$ cat src/rtl/reset_sequencer.sv
// Staged reset generator: all stages assert together on reset or trigger, then
// release one at a time in index order; also tracks last cause and trigger count.
module reset_sequencer #(
    parameter int NUM_STAGES = 3,
    parameter int PULSE_LEN  = 16,
    parameter int STAGE_GAP  = 4,
    parameter int DEBOUNCE   = 8
) (
    input  logic                  clk,
    input  logic                  sync_reset,
    input  logic                  rst_req,
    input  logic                  btn_n,
    output logic [NUM_STAGES-1:0] rst_out,
    output logic                  busy,
    output logic [1:0]            last_cause,
    output logic [7:0]            req_count
);

    localparam int HW = $clog2(PULSE_LEN + 1);
    localparam int GW = $clog2(STAGE_GAP + 1);
    localparam int SW = $clog2(NUM_STAGES + 1);
    localparam int DW = $clog2(DEBOUNCE + 1);

    localparam logic [HW-1:0] HOLD_LAST  = HW'(PULSE_LEN - 1);
    localparam logic [GW-1:0] GAP_LAST   = GW'(STAGE_GAP - 1);
    localparam logic [SW-1:0] STAGE_LAST = SW'(NUM_STAGES - 1);
    localparam logic [DW-1:0] DEB_LAST   = DW'(DEBOUNCE - 1);

    typedef enum logic [1:0] {
        IDLE    = 2'd0,
        ASSERT  = 2'd1,
        RELEASE = 2'd2
    } state_t;

    state_t                  state_reg, state_next;
    logic [HW-1:0]           hold_cnt_reg, hold_cnt_next;
    logic [GW-1:0]           gap_cnt_reg, gap_cnt_next;
    logic [SW-1:0]           stage_idx_reg, stage_idx_next;
    logic [NUM_STAGES-1:0]   rst_out_reg, rst_out_next;
    logic                    busy_reg, busy_next;
    logic [1:0]              last_cause_reg, last_cause_next;
    logic [7:0]              req_count_reg, req_count_next;

    logic                    sync1_reg, sync2_reg;
    logic                    btn_state_reg;
    logic [DW-1:0]           deb_cnt_reg;
    logic                    btn_press_reg;
    logic                    trig;

    // Button path: 2-flop synchronizer, then a stability counter that flips the
    // debounced state only after DEBOUNCE matching samples; a press strobes once.
    always_ff @(posedge clk) begin
        if (sync_reset) begin
            sync1_reg     <= 1'b1;
            sync2_reg     <= 1'b1;
            btn_state_reg <= 1'b1;
            deb_cnt_reg   <= '0;
            btn_press_reg <= 1'b0;
        end else begin
            sync1_reg     <= btn_n;
            sync2_reg     <= sync1_reg;
            btn_press_reg <= 1'b0;
            if (sync2_reg == btn_state_reg) begin
                deb_cnt_reg <= '0;
            end else if (deb_cnt_reg == DEB_LAST) begin
                btn_state_reg <= sync2_reg;
                deb_cnt_reg   <= '0;
                btn_press_reg <= ~sync2_reg;
            end else begin
                deb_cnt_reg <= deb_cnt_reg + DW'(1);
            end
        end
    end

    assign trig = rst_req | btn_press_reg;

    always_ff @(posedge clk) begin
        if (sync_reset) begin
            state_reg      <= ASSERT;
            hold_cnt_reg   <= '0;
            gap_cnt_reg    <= '0;
            stage_idx_reg  <= '0;
            rst_out_reg    <= '1;
            busy_reg       <= 1'b1;
            last_cause_reg <= 2'b00;
            req_count_reg  <= '0;
        end else begin
            state_reg      <= state_next;
            hold_cnt_reg   <= hold_cnt_next;
            gap_cnt_reg    <= gap_cnt_next;
            stage_idx_reg  <= stage_idx_next;
            rst_out_reg    <= rst_out_next;
            busy_reg       <= busy_next;
            last_cause_reg <= last_cause_next;
            req_count_reg  <= req_count_next;
        end
    end

    always_comb begin
        state_next      = state_reg;
        hold_cnt_next   = hold_cnt_reg;
        gap_cnt_next    = gap_cnt_reg;
        stage_idx_next  = stage_idx_reg;
        rst_out_next    = rst_out_reg;
        busy_next       = busy_reg;
        last_cause_next = last_cause_reg;
        req_count_next  = req_count_reg;

        if (trig) begin
            state_next      = ASSERT;
            hold_cnt_next   = '0;
            gap_cnt_next    = '0;
            stage_idx_next  = '0;
            rst_out_next    = '1;
            busy_next       = 1'b1;
            last_cause_next = {btn_press_reg, rst_req};
            if (req_count_reg != 8'hFF) begin
                req_count_next = req_count_reg + 8'd1;
            end
        end else begin
            case (state_reg)
                ASSERT: begin
                    if (hold_cnt_reg == HOLD_LAST) begin
                        // Ones always form a run from the MSB down, so a left
                        // shift releases exactly the lowest asserted stage.
                        rst_out_next   = rst_out_reg << 1;
                        stage_idx_next = SW'(1);
                        gap_cnt_next   = '0;
                        if (NUM_STAGES == 1) begin
                            busy_next  = 1'b0;
                            state_next = IDLE;
                        end else begin
                            state_next = RELEASE;
                        end
                    end else begin
                        hold_cnt_next = hold_cnt_reg + HW'(1);
                    end
                end
                RELEASE: begin
                    if (gap_cnt_reg == GAP_LAST) begin
                        rst_out_next   = rst_out_reg << 1;
                        stage_idx_next = stage_idx_reg + SW'(1);
                        gap_cnt_next   = '0;
                        if (stage_idx_reg == STAGE_LAST) begin
                            busy_next  = 1'b0;
                            state_next = IDLE;
                        end
                    end else begin
                        gap_cnt_next = gap_cnt_reg + GW'(1);
                    end
                end
                default: begin
                    state_next = IDLE;
                end
            endcase
        end
    end

    genvar gi;
    generate
        for (gi = 0; gi < NUM_STAGES; gi++) begin : g_rst_out
            assign rst_out[gi] = rst_out_reg[gi];
        end
    endgenerate

    assign busy       = busy_reg;
    assign last_cause = last_cause_reg;
    assign req_count  = req_count_reg;

endmodule

$ cat config.mk
export PLATFORM = asap7
export DESIGN_NAME = reset_sequencer
export DESIGN_NICKNAME = d
export VERILOG_FILES = /design/src/rtl/reset_sequencer.sv
export SDC_FILE = /design/constraint.sdc
export NUM_CORES = 1
export LEC_CHECK = 0
export ABC_AREA = 1
export BUFFER_PORTS_ARGS = -buffer_cell BUFx2_ASAP7_75t_R
export CORE_MARGIN = 1
export CORE_UTILIZATION = 55
export CORNER = WC
export CTS_CLUSTER_DIAMETER = 5
export CTS_CLUSTER_SIZE = 16
export DETAILED_ROUTE_END_ITERATION = 8
export PLACE_DENSITY = 0.77
export SYNTH_ARGS = -nofsm -noshare
export SYNTH_HDL_FRONTEND = slang
export SYNTH_SLANG_ARGS = --single-unit
export TNS_END_PERCENT = 50
$ cat constraint.sdc
# times in ps, capacitances in fF
create_clock -name clk -period 390 [get_ports clk]
set_input_delay 78 -clock clk [delete_from_list [all_inputs] [get_ports clk]]
set_output_delay 78 -clock clk [all_outputs]
set_load 0.5 [all_outputs]
$ cat asap7_excerpts/config.mk
# Some lines of asap7/config.mk
# A value set with ?= is a default, which the design's own settings replace.
export DONT_USE_CELLS          = *x1p*_ASAP7* *xp*_ASAP7*
export DONT_USE_CELLS          += SDF* ICG*
export MIN_ROUTING_LAYER       ?= M2
export MIN_CLK_ROUTING_LAYER   ?= M4
export MAX_ROUTING_LAYER       ?= M7
$ cat asap7_excerpts/tech.lef
# Some lines of asap7/lef/asap7_tech_1x_201209.lef
LAYER M1
  TYPE ROUTING ;
  DIRECTION VERTICAL ;
  PITCH 0.036 ;
  WIDTH 0.018 ;
END M1
LAYER M2
  TYPE ROUTING ;
  DIRECTION HORIZONTAL ;
  WIDTH 0.018 ;
  PITCH 0.045 0.036 ;
END M2
LAYER M3
  TYPE ROUTING ;
  DIRECTION VERTICAL ;
  PITCH 0.036 ;
  WIDTH 0.018 ;
END M3
LAYER M4
  TYPE ROUTING ;
  DIRECTION HORIZONTAL ;
  PITCH 0.048 ;
  WIDTH 0.024 ;
END M4
LAYER M5
  TYPE ROUTING ;
  DIRECTION VERTICAL ;
  PITCH 0.048 ;
  WIDTH 0.024 ;
END M5
LAYER M6
  TYPE ROUTING ;
  DIRECTION HORIZONTAL ;
  PITCH 0.064 ;
  WIDTH 0.032 ;
END M6
LAYER M7
  TYPE ROUTING ;
  DIRECTION VERTICAL ;
  PITCH 0.064 ;
  WIDTH 0.032 ;
  TYPE ROUTING ;
  DIRECTION VERTICAL ;
END M7
# Some lines of asap7/lef/asap7sc7p5t_28_R_1x_220121a.lef
SITE asap7sc7p5t
  CLASS CORE ;
  SIZE 0.054 BY 0.270 ;
END asap7sc7p5t
$ cat asap7_excerpts/setRC.tcl
# Some lines of asap7/setRC.tcl
# Resistance in kohm and capacitance in fF, per um of wire. Final timing uses extracted values instead.
set_layer_rc -layer M2 -resistance 4.62311E-02 -capacitance 1.84542E-01
set_layer_rc -layer M3 -resistance 3.63251E-02 -capacitance 1.53955E-01
set_layer_rc -layer M4 -resistance 2.03083E-02 -capacitance 1.89434E-01
set_layer_rc -layer M5 -resistance 1.93005E-02 -capacitance 1.71593E-01
set_layer_rc -layer M6 -resistance 1.18619E-02 -capacitance 1.76146E-01
set_layer_rc -layer M7 -resistance 1.25311E-02 -capacitance 1.47030E-01
set_wire_rc -signal -resistance 3.23151E-02 -capacitance 1.73323E-01
set_wire_rc -clock -resistance 5.13971E-02 -capacitance 1.44549E-01
$ cat asap7_excerpts/cells.lib
/* Excerpt of the cell library that the flow read, with its values unchanged. Cells: for some kinds
   of gate, the type with the most instances after synthesis of the first run. It also covers part
   of the worst setup path after layout of the first run. Delay tables are given for some arcs of
   that path, cut to the rows and columns near its slews and loads. Of an arc's conditions, only
   those that set its delay on the path are kept. Units and nominal conditions, the same in each
   file, are given once. Other cells, attributes and tables are omitted. */
/* asap7/lib/NLDM/asap7sc7p5t_AO_RVT_SS_nldm_211120.lib.gz */
library (asap7sc7p5t_AO_RVT_SS_nldm_211120) {
  delay_model : table_lookup;
  capacitive_load_unit (1,ff);
  leakage_power_unit : "1pW";
  time_unit : "1ps";
  voltage_unit : "1V";
  input_threshold_pct_fall : 50;
  input_threshold_pct_rise : 50;
  nom_temperature : 100;
  nom_voltage : 0.63;
  output_threshold_pct_fall : 50;
  output_threshold_pct_rise : 50;
  slew_lower_threshold_pct_fall : 10;
  slew_lower_threshold_pct_rise : 10;
  slew_upper_threshold_pct_fall : 90;
  slew_upper_threshold_pct_rise : 90;
  operating_conditions (PVT_0P63V_100C) {
    process : 1;
    temperature : 100;
    voltage : 0.63;
  }
  lu_table_template (delay_template_7x7_x1) {
    variable_1 : input_net_transition;
    variable_2 : total_output_net_capacitance;
  }
  cell (AOI21x1_ASAP7_75t_R) {
    area : 0.11664;
    leakage_power () {
      value : 1808.77;
    }
    pin (Y) {
      direction : output;
      function : "(!A1 * !B) + (!A2 * !B)";
      timing () {
        related_pin : "A2";
        timing_sense : negative_unate;
        timing_type : combinational;
        cell_rise (delay_template_7x7_x1) {
          index_1 ("10, 20, 40");
          index_2 ("2.88, 5.76, 11.52");
          values ( \
            "30.0598, 48.3105, 84.7338", \
            "32.6812, 50.951, 87.3792", \
            "37.7186, 55.9967, 92.5412" \
          );
        }
      }
    }
    pin (A1) {
      direction : input;
      capacitance : 1.02945;
      rise_capacitance : 1.02081;
      fall_capacitance : 1.02945;
    }
    pin (A2) {
      direction : input;
      capacitance : 0.885352;
      rise_capacitance : 0.885352;
      fall_capacitance : 0.883103;
    }
    pin (B) {
      direction : input;
      capacitance : 1.06635;
      rise_capacitance : 1.06635;
      fall_capacitance : 1.06424;
    }
  }
}
/* asap7/lib/NLDM/asap7sc7p5t_INVBUF_RVT_SS_nldm_220122.lib.gz */
library (asap7sc7p5t_INVBUF_RVT_SS_nldm_211120) {
  lu_table_template (delay_template_7x7_x1) {
    variable_1 : input_net_transition;
    variable_2 : total_output_net_capacitance;
  }
  cell (INVx1_ASAP7_75t_R) {
    area : 0.04374;
    leakage_power () {
      value : 707.158;
    }
    pin (Y) {
      direction : output;
      function : "!A";
    }
    pin (A) {
      direction : input;
      capacitance : 0.578766;
      rise_capacitance : 0.578766;
      fall_capacitance : 0.578112;
    }
  }
  cell (INVx3_ASAP7_75t_R) {
    area : 0.0729;
    pin (Y) {
      direction : output;
      function : "!A";
      timing () {
        related_pin : "A";
        timing_sense : negative_unate;
        timing_type : combinational;
        cell_fall (delay_template_7x7_x1) {
          index_1 ("20, 40");
          index_2 ("1.44, 2.88");
          values ( \
            "11.2209, 14.3869", \
            "14.9617, 19.5175" \
          );
        }
      }
    }
    pin (A) {
      direction : input;
      capacitance : 1.64217;
      rise_capacitance : 1.64217;
      fall_capacitance : 1.6398;
    }
  }
}
/* asap7/lib/NLDM/asap7sc7p5t_SEQ_RVT_SS_nldm_220123.lib */
library (asap7sc7p5t_SEQ_RVT_SS_nldm_220123) {
  lu_table_template (delay_template_7x7) {
    variable_1 : input_net_transition;
    variable_2 : total_output_net_capacitance;
  }
  cell (DFFHQNx1_ASAP7_75t_R) {
    area : 0.2916;
    leakage_power () {
      value : 3148.24;
    }
    pin (QN) {
      direction : output;
      function : "IQN";
      timing () {
        related_pin : "CLK";
        timing_sense : non_unate;
        timing_type : rising_edge;
        cell_rise (delay_template_7x7) {
          index_1 ("20, 40, 80");
          index_2 ("2.88, 5.76");
          values ( \
            "94.5251, 115.641", \
            "101.323, 122.435", \
            "111.686, 132.8" \
          );
        }
      }
    }
    pin (CLK) {
      direction : input;
      capacitance : 0.446638;
      rise_capacitance : 0.446567;
      fall_capacitance : 0.446638;
    }
    pin (D) {
      direction : input;
      capacitance : 0.524726;
      rise_capacitance : 0.524726;
      fall_capacitance : 0.518657;
    }
    ff (IQN,IQNN) {
      clocked_on : "CLK";
      next_state : "!D";
    }
  }
}
/* asap7/lib/NLDM/asap7sc7p5t_SIMPLE_RVT_SS_nldm_211120.lib.gz */
library (asap7sc7p5t_SIMPLE_RVT_SS_nldm_211120) {
  lu_table_template (delay_template_7x7_x1) {
    variable_1 : input_net_transition;
    variable_2 : total_output_net_capacitance;
  }
  cell (NAND2x1_ASAP7_75t_R) {
    area : 0.08748;
    leakage_power () {
      value : 1019.9;
    }
    pin (Y) {
      direction : output;
      function : "(!A) + (!B)";
    }
    pin (A) {
      direction : input;
      capacitance : 0.924899;
      rise_capacitance : 0.924899;
      fall_capacitance : 0.89242;
    }
    pin (B) {
      direction : input;
      capacitance : 0.924444;
      rise_capacitance : 0.924352;
      fall_capacitance : 0.924444;
    }
  }
  cell (NAND2x2_ASAP7_75t_R) {
    area : 0.1458;
    pin (Y) {
      direction : output;
      function : "(!A) + (!B)";
      timing () {
        related_pin : "A";
        timing_sense : negative_unate;
        timing_type : combinational;
        cell_rise (delay_template_7x7_x1) {
          index_1 ("40, 80, 160");
          index_2 ("1.44, 2.88");
          values ( \
            "26.9107, 32.4294", \
            "36.1558, 43.7543", \
            "49.1824, 59.5327" \
          );
        }
      }
    }
    pin (A) {
      direction : input;
      capacitance : 1.79122;
      rise_capacitance : 1.79122;
      fall_capacitance : 1.73033;
    }
    pin (B) {
      direction : input;
      capacitance : 1.91095;
      rise_capacitance : 1.91095;
      fall_capacitance : 1.90864;
    }
  }
  cell (NOR2x1_ASAP7_75t_R) {
    area : 0.08748;
    leakage_power () {
      value : 1352.53;
    }
    pin (Y) {
      direction : output;
      function : "(!A * !B)";
    }
    pin (A) {
      direction : input;
      capacitance : 0.940205;
      rise_capacitance : 0.913092;
      fall_capacitance : 0.940205;
    }
    pin (B) {
      direction : input;
      capacitance : 0.955654;
      rise_capacitance : 0.955654;
      fall_capacitance : 0.953931;
    }
  }
  cell (NOR2x2_ASAP7_75t_R) {
    area : 0.1458;
    pin (Y) {
      direction : output;
      function : "(!A * !B)";
      timing () {
        related_pin : "A";
        timing_sense : negative_unate;
        timing_type : combinational;
        cell_fall (delay_template_7x7_x1) {
          index_1 ("20, 40, 80");
          index_2 ("2.88, 5.76");
          values ( \
            "21.0261, 28.1682", \
            "28.217, 35.8655", \
            "38.6908, 49.063" \
          );
        }
      }
      timing () {
        related_pin : "B";
        timing_sense : negative_unate;
        timing_type : combinational;
        cell_rise (delay_template_7x7_x1) {
          index_1 ("20, 40");
          index_2 ("1.44, 2.88");
          values ( \
            "16.6781, 21.4803", \
            "20.7427, 27.0768" \
          );
        }
      }
    }
    pin (A) {
      direction : input;
      capacitance : 1.81013;
      rise_capacitance : 1.75854;
      fall_capacitance : 1.81013;
    }
    pin (B) {
      direction : input;
      capacitance : 1.92722;
      rise_capacitance : 1.92722;
      fall_capacitance : 1.9247;
    }
  }
  cell (XOR2x2_ASAP7_75t_R) {
    area : 0.16038;
    pin (Y) {
      direction : output;
      function : "(A * !B) + (!A * B)";
      timing () {
        related_pin : "A";
        timing_sense : negative_unate;
        timing_type : combinational;
        when : "B";
        cell_fall (delay_template_7x7_x1) {
          index_1 ("80, 160, 320");
          index_2 ("1.44, 2.88");
          values ( \
            "56.2571, 60.7803", \
            "66.4639, 71.0301", \
            "80.2019, 84.8317" \
          );
        }
      }
    }
    pin (A) {
      direction : input;
      capacitance : 0.847255;
      rise_capacitance : 0.783507;
      fall_capacitance : 0.847255;
    }
    pin (B) {
      direction : input;
      capacitance : 0.901156;
      rise_capacitance : 0.901156;
      fall_capacitance : 0.893152;
    }
  }
}
; Cells and area after synthesis of the first run, for the excerpt's cell types
[synth_cell_usage]
columns = cell, count, total_area_um2
row1 = DFFHQNx1, 34, 9.914
row2 = INVx1, 32, 1.400
row3 = NAND2x1, 20, 1.750
row4 = NOR2x1, 16, 1.400
row5 = AOI21x1, 15, 1.750
row6 = NAND2x2, 3, 0.437
row7 = NOR2x2, 3, 0.437
row8 = XOR2x2, 2, 0.321
row9 = INVx3, 1, 0.073
row10 = other types (16), 56, 5.934
row11 = total, 182, 23.415

; Slew, load and delay along the final worst setup path of the first run
; With extracted wires. A load is pins plus wire; the timer also models wire resistance, so a delay can differ from the table's value at that load.
[layout_launch]
kind = register to register
launch_clk_at_ps = 76.4
[layout_arcs]
columns = cell, arc, edges, wire_delay_in_ps, in_slew_ps, output_load_fF, cell_delay_ps, t_out_ps
row1 = DFFHQNx1, CLK -> QN, rise -> rise, 0.0, 51.4, 4.19, 113.8, 190.1
row2 = NOR2x2, A -> Y, rise -> fall, 0.3, 78.6, 5.68, 48.0, 238.4
row3 = NAND2x2, A -> Y, fall -> rise, 0.7, 50.2, 2.74, 34.7, 273.8
row4 = INVx3, A -> Y, rise -> fall, 0.1, 37.6, 2.58, 17.9, 291.8
row5 = AOI21x1, A2 -> Y, fall -> rise, 0.1, 18.2, 6.58, 55.4, 347.4
row6 = XOR2x2, A -> Y, rise -> fall, 0.7, 107.8, 2.03, 61.6, 409.6
row7 = NOR2x2, B -> Y, fall -> rise, 0.2, 23.0, 0.58, 14.3, 424.0
[layout_path_end]
arrival_ps = 424.1
required_time_ps = 452.5
slack_ps = 28.4

==> metrics.md, run 1 <==
| Metric | Value |
|---|---|
| Status | `complete, no violations` |
| Worst-Margin Slew | `107.8 ps` |
| HPWL after DPL | `265.6 um` |
| Max Freq | `2.765 GHz` |
| CTS H-Tree Depth | `2` |
| Lkg Pwr | `0.3259 uW` |
| Hold Buf Count CTS | `0` |
| Vias in the first global route | `1,455` |
| Clock Path Buffers | `2` |
| Residual DRC | `0` |
| Starting Density | `0.5819` |
| CTS resizes | `0` |
| Most frequent cells in the layout | `34 x DFFHQNx1, 32 x INVx1, 24 x BUFx2` |
| First-pass GRT wire length | `569 um` |
| Power Density | `6010 nW/um^2` |
| Sequential fraction of design power | `0.512` |
| RD Place Congestion | `0.5071` |
| Yosys warnings | `1` |
| Clock Sinks | `34` |
| Die width | `8.524 um` |
| Area grow syn2layout | `15.32%` |
| Slew Viols, Final | `0` |
| Die span in y | `8.524 um` |
| IO Port Bufs | `17` |
| Synth area leader | `DFFHQNx1` |
| Startpoint Class | `flop` |
| Final wirelength | `331 um` |
| Drt initial violations | `9` |
| DR vias/cell | `5.739` |
| Final hold violations | `0` |
| I/O pin count | `18` |
| Filler instances | `211` |
| Setup ws final | `28.38 ps` |
| Gr usage total | `0.06394` |
| Top-area cell type share of the netlist area | `0.4234` |
| Area taken by multi-input logic gates | `11.46 sq um` |
| Core area | `40.24 sq um` |
| Antenna diode count | `0` |
| Combinational Power Share | `0.057` |
| Max-Slew Margin vs Limit | `0.6632` |
| Largest net degree at the start of global routing | `12` |
| Critical Path AT | `424 ps` |
| Syn_nets | `186` |
| # setup viols final | `0` |
| Mapped Area | `23.42 sq um` |
| Avg Cell Area, Syn | `0.1287 sq um` |
| Syn Inst Count | `182` |
| Asr flop ratio synth | `0` |
| Detail Route Antenna Nets | `0` |
| Net Sw Frac | `0.2097` |
| Number of CTS-inserted buffers | `5` |
| Congestion Overflow GR | `0` |
| Skew-Pair Late Insertion Delay | `76 ps` |
| Cell variety after synth | `25` |
| Critical path endpoint category | `flop` |
| Cell row count | `23` |
| Share of layout cells above drive strength 1 | `0.2754` |
| Pint | `127.9 uW` |
| Net Switching | `34.03 uW` |
| Post-Place Worst Slack | `30.30 ps` |
| Final #Nets | `210` |
| Placed Area | `25.88 sq um` |
| Clk_skew | `7.133 ps` |
| Most common cell after layout, fill and taps aside | `DFFHQNx1` |
| Max cap viols | `0` |
| Wire per inst | `1.308 um` |
| Root Buffer | `BUFx2` |
| 1st-pass router iterations | `2` |
| Placed Instances | `245` |
| Largest cells by area after synthesis | `DFFHQNx1 42%, NAND2x1 7.5%, AOI21x1 7.5%, INVx1 6.0%, NOR2x1 6.0%` |
| Final instance area | `27.00 sq um` |
| Clock power share | `0.432` |
| RSZ-0062 raised after global routing | `false` |
| HP Class | `in -> reg` |
| Via Count | `1,452` |
| WS Path Type | `reg -> reg` |
| CTS tree | `built` |
| Non-Filler Instances | `253` |
| Top_reg_cell synth | `DFFHQNx1` |
| Required @ worst endpoint | `452 ps` |
| Post-CTS Setup Repair Bufs | `0` |
| Pwr Total | `162.3 uW` |
| Die ar. | `72.66 sq um` |
| Max reg flops | `8` |
| Setup TNS | `0 ps` |
| Worst-path fanout max | `8` |
| Minimum clock period | `361.6 ps` |
| Clock Pin Slew Worst Setup and Hold Paths | `51 ps` |
| Post-synthesis sequential area ratio | `0.4234` |
| Final worst-path cycle share | `0.9272` |
| Synthesized flop and latch total | `34` |
| Reg area | `9.914 sq um` |
| Peak supply drop | `2.285 mV` |
==> Yosys cell counts, drive strengths merged, types with 3 or more instances <==
cell and number:
AND2 10, OAI21 10, NOR2 19, AO21 8
AOI211 5, OA21 5, DFFHQN 34, INV 36
AND3 6, BUF 3, AOI21 15, NAND2 23
==> cell families after synthesis <==
logic type                count (synthesis)  synth area share
xor gates and xnor gates                  2           0.01370
DFF                                      34            0.4234
buffers and inverters                    39           0.08717
AOI/OAI and AO/OA                        44            0.2186
and+or+nand+nor                          63            0.2572
==> worst max-delay path, cell delays in order, from the launching register on <==
cell and delay [ps]:
DFFHQNx1 114, NOR2x2 48, NAND2x2 35, INVx3 18, AOI21x1 55, XOR2x2 62
NOR2x2 14
==> path summary, 6_finish.rpt <==
path           startpoint            to  slack [ps]  depth (start not counted)
min                 btn_n     sync1_reg          29                          2
min reg2reg     sync1_reg     sync2_reg          63                          1
max reg2reg  req_count[0]  req_count[0]          28                          6
max          req_count[0]  req_count[0]          28                          6
==> power by group through the flow <==
| stage | clock network (uW) | logic [uW] | registers (uW) |
|---|---|---|---|
| 2_1_floorplan | 0 | 7.13 | 86.6 |
| 3_3_place_gp | 0 | 9.07 | 86.5 |
| 3_5_place_dp | 0 | 9.23 | 86.6 |
| 4_1_cts | 70.6 | 9.27 | 83.0 |
| 5_1_grt | 73.7 | 9.67 | 83.2 |
| 6_report | 70.1 | 9.19 | 83.0 |
==> stage by stage <==
stage / utilization / hold WS [ps]
4_1_cts: 0.6710 / 27.23
3_3_place_gp: 0.6431 / 68.18
5_1_grt: 0.6710 / 21.29
3_5_place_dp: 0.6431 / 69.15
2_1_floorplan: - / 67.36
6_report: 0.6710 / 28.86
==> area by class of cell <==
type / count / area share
Tap cell: 46 / 0.04968
Timing Repair Buffer: 20 / 0.05454
Multi-Input combinational cell: 109 / 0.4244
Clock buffer: 8 / 0.04158
Inverter: 36 / 0.06263
Sequential cell: 34 / 0.3672
==> layer usage <==
layer	up-vias	GRT usage	routed length, um
M1	615	-	-
M2	781	0.1303	129
M3	38	0.1332	171
M4	18	0.02364	18
M5	0	0.02418	12
M6	0	0	0
M7	-	0	0
No activity file was read; power rests on OpenSTA's default activity.
==> inputs of run 2 (changes only) <==
==> constraint.sdc (replaced) <==
# times in ps, capacitances in fF
create_clock -name clk -period 390 [get_ports clk]
set_input_delay 39 -clock clk [delete_from_list [all_inputs] [get_ports clk]]
set_output_delay 39 -clock clk [all_outputs]
set_load 0.5 [all_outputs]
==> run 2 against run 1 <==
  * Setup slack got worse by 4.9 ps
  * Clock power increased by 15%
  * Non-clock buffer count increased by 1
  * First-iteration DRC count increased by 22%
  * Wire length decreased by 3.6%
  * Maximum frequency decreased by 1.3%
  * Critical path depth unchanged
  * Global-route usage decreased by 0.053 points
  * Sequential cell count unchanged
  * Cell count increased by 0.40%
  * Critical path type unchanged
  * Highest routed layer unchanged
==> metrics.md, run 2 (synthesis results as in run 1) <==
| Metric | Value |
|---|---|
| Antenna diode count | `0 (unchanged)` |
| Post-Place Worst Slack | `26.23 ps (was 30.30 ps)` |
| Final hold violations | `0 (unchanged)` |
| Detail Route Antenna Nets | `0 (unchanged)` |
| Final #Nets | `211 (was 210)` |
| IO Port Bufs | `17 (unchanged)` |
| Pwr Total | `172.6 uW (was 162.3 uW)` |
| 1st-pass router iterations | `3 (was 2)` |
| Slowest cell on crit path | `DFFHQNx1 (unchanged)` |
| Max-Slew Margin vs Limit | `0.6564 (was 0.6632)` |
| Setup ws final | `23.44 ps (was 28.38 ps)` |
| Share of layout cells above drive strength 1 | `0.2788 (was 0.2754)` |
| Critical path endpoint category | `flop (unchanged)` |
| Setup TNS | `0 ps (unchanged)` |
| Cell count along the critical path | `6 (unchanged)` |
| Max cap viols | `0 (unchanged)` |
| Top Family by Delay on Critical Path | `flip-flops (unchanged)` |
| CTS H-Tree Depth | `2 (unchanged)` |
| Filler instances | `210 (was 211)` |
| Gr usage total | `0.06341 (was 0.06394)` |
| Max Freq | `2.728 GHz (was 2.765 GHz)` |
| Buf+Inv Stages, Crit Path | `1 (unchanged)` |
| Worst-Margin Slew | `110.0 ps (was 107.8 ps)` |
| First-pass GRT wire length | `574 um (was 569 um)` |
| Clock Pin Slew Worst Setup and Hold Paths | `56 ps (was 51 ps)` |
| Final worst-path cycle share | `0.9399 (was 0.9272)` |
| Power Density | `6332 nW/um^2 (was 6010 nW/um^2)` |
| Post-CTS Setup Repair Bufs | `0 (unchanged)` |
| Status | `complete, no violations (unchanged)` |
| Worst-path fanout max | `8 (unchanged)` |
| Via Count | `1,406 (was 1,452)` |
| Wire per inst | `1.256 um (was 1.308 um)` |
| Number of CTS-inserted buffers | `5 (unchanged)` |
| Slew Viols, Final | `0 (unchanged)` |
| Worst hold stages | `3 (was 2)` |
| Most frequent cells in the layout | `34 x DFFHQNx1, 32 x INVx1, 26 x BUFx2 (was 34 x DFFHQNx1, 32 x INVx1, 24 x BUFx2)` |
| Peak supply drop | `2.617 mV (was 2.285 mV)` |
| Core area | `40.24 sq um (unchanged)` |
| Congestion Overflow GR | `0 (unchanged)` |
| RD Place Congestion | `0.5058 (was 0.5071)` |
| Startpoint Class | `flop (unchanged)` |
| Clk_skew | `8.304 ps (was 7.133 ps)` |
| Crit-path cells | `NOR2x2, NAND2x2, INVx3, AOI21x1, XOR2x2, NOR2x2 (unchanged)` |
| Starting Density | `0.5819 (unchanged)` |
| WS Path Type | `reg -> reg (unchanged)` |
| Largest net degree at the start of global routing | `13 (was 12)` |
| Max reg flops | `8 (unchanged)` |
| Root Buffer | `BUFx2 (unchanged)` |
| Area grow syn2layout | `16.38% (was 15.32%)` |
| # setup viols final | `0 (unchanged)` |
| Die span in y | `8.524 um (unchanged)` |
| Final wirelength | `319 um (was 331 um)` |
| Die ar. | `72.66 sq um (unchanged)` |
| Vias in the first global route | `1,436 (was 1,455)` |
| Drt initial violations | `11 (was 9)` |
| HP Class | `in -> reg (unchanged)` |
| Required @ worst endpoint | `453 ps (was 452 ps)` |
| Cell row count | `23 (unchanged)` |
| Residual DRC | `0 (unchanged)` |
| Cell mode on critical path | `NOR2x2 (unchanged)` |
| Skew-Pair Late Insertion Delay | `79 ps (was 76 ps)` |
| I/O pin count | `18 (unchanged)` |
| Clock Sinks | `34 (unchanged)` |
| Clock Path Buffers | `2 (unchanged)` |
| CTS tree | `built (unchanged)` |
| Lkg Pwr | `0.3312 uW (was 0.3259 uW)` |
| Die width | `8.524 um (unchanged)` |
| HPWL after DPL | `256 um (was 265.6 um)` |
| Critical Path AT | `430 ps (was 424 ps)` |
| RSZ-0062 raised after global routing | `false (unchanged)` |
| Minimum clock period | `366.6 ps (was 361.6 ps)` |
| Reg2Reg Depth | `6 (unchanged)` |
| Crit-path max cell delay | `115 ps (was 114 ps)` |
| DR vias/cell | `5.535 (was 5.739)` |
| Most common cell after layout, fill and taps aside | `DFFHQNx1 (unchanged)` |
-- run 2: metrics by stage --
stage	utilization	hold WS, ps	cells	instance area (sq um)
after CTS	0.6772	9.844	254	27.25
after detailed placement	0.6409	68.78	244	25.79
after floorplan	-	55.36	182	23.42
after global placement	0.6409	68.09	244	25.79
final	0.6772	11.14	254	27.25
after global routing	0.6772	4.633	254	27.25
-- run 2: layer usage --
| layer | routed length, um | up-vias | track usage |
|---|---|---|---|
| M7 | 0 | - | 0 |
| M6 | 0 | 0 | 0 |
| M5 | 12 | 0 | 0.02480 |
| M4 | 21 | 15 | 0.02246 |
| M3 | 163 | 46 | 0.1309 |
| M2 | 121 | 728 | 0.1307 |
| M1 | - | 617 | - |
-- run 2: worst paths after layout --
check | slack, ps | to | startpoint
min reg2reg | 68 | sync2_reg | sync1_reg
min | 11 | last_cause[0] | rst_req
max | 23 | req_count[0] | req_count[0]
max reg2reg | 23 | req_count[0] | req_count[0]
-- run 2: power breakdown --
group / total [uW] / internal (uW) / leakage [uW] / switching [uW]
Combinational: 9.18 / 3.84 / 0.212 / 5.13
Sequential: 83.0 / 81.8 / 0.0933 / 1.15
Clock: 80.3 / 51.3 / 0.0256 / 29.0
-- run 2: what timing repair did --
item | CTS | global route
hold buffers | 2 | 0
resized for setup | 0 | 0
hold endpoints to repair | 6 | 0
endpoints found under the setup margin | 0 | 0
-- run 2: final cells by class --
type	instances	area, sq um	share of cell area
clock inverters	1	0.07290	0.002675
multi-input cells	109	11.46	0.4205
flip-flops and latches	34	9.914	0.3638
clock buffers	7	1.239	0.04548
inverters	36	1.691	0.06207
well taps	46	1.341	0.04922
repair buffers	21	1.531	0.05618
-- run 2: worst reg2reg max path, delay by kind of cell (launching register included) --
kind / cells / stage delay [ps]
AND/OR/NAND/NOR: 3 / 100
AO/OA/AOI/OAI: 1 / 57
buffers and inverters: 1 / 18
XOR/XNOR: 1 / 62
flip-flops: 1 / 115
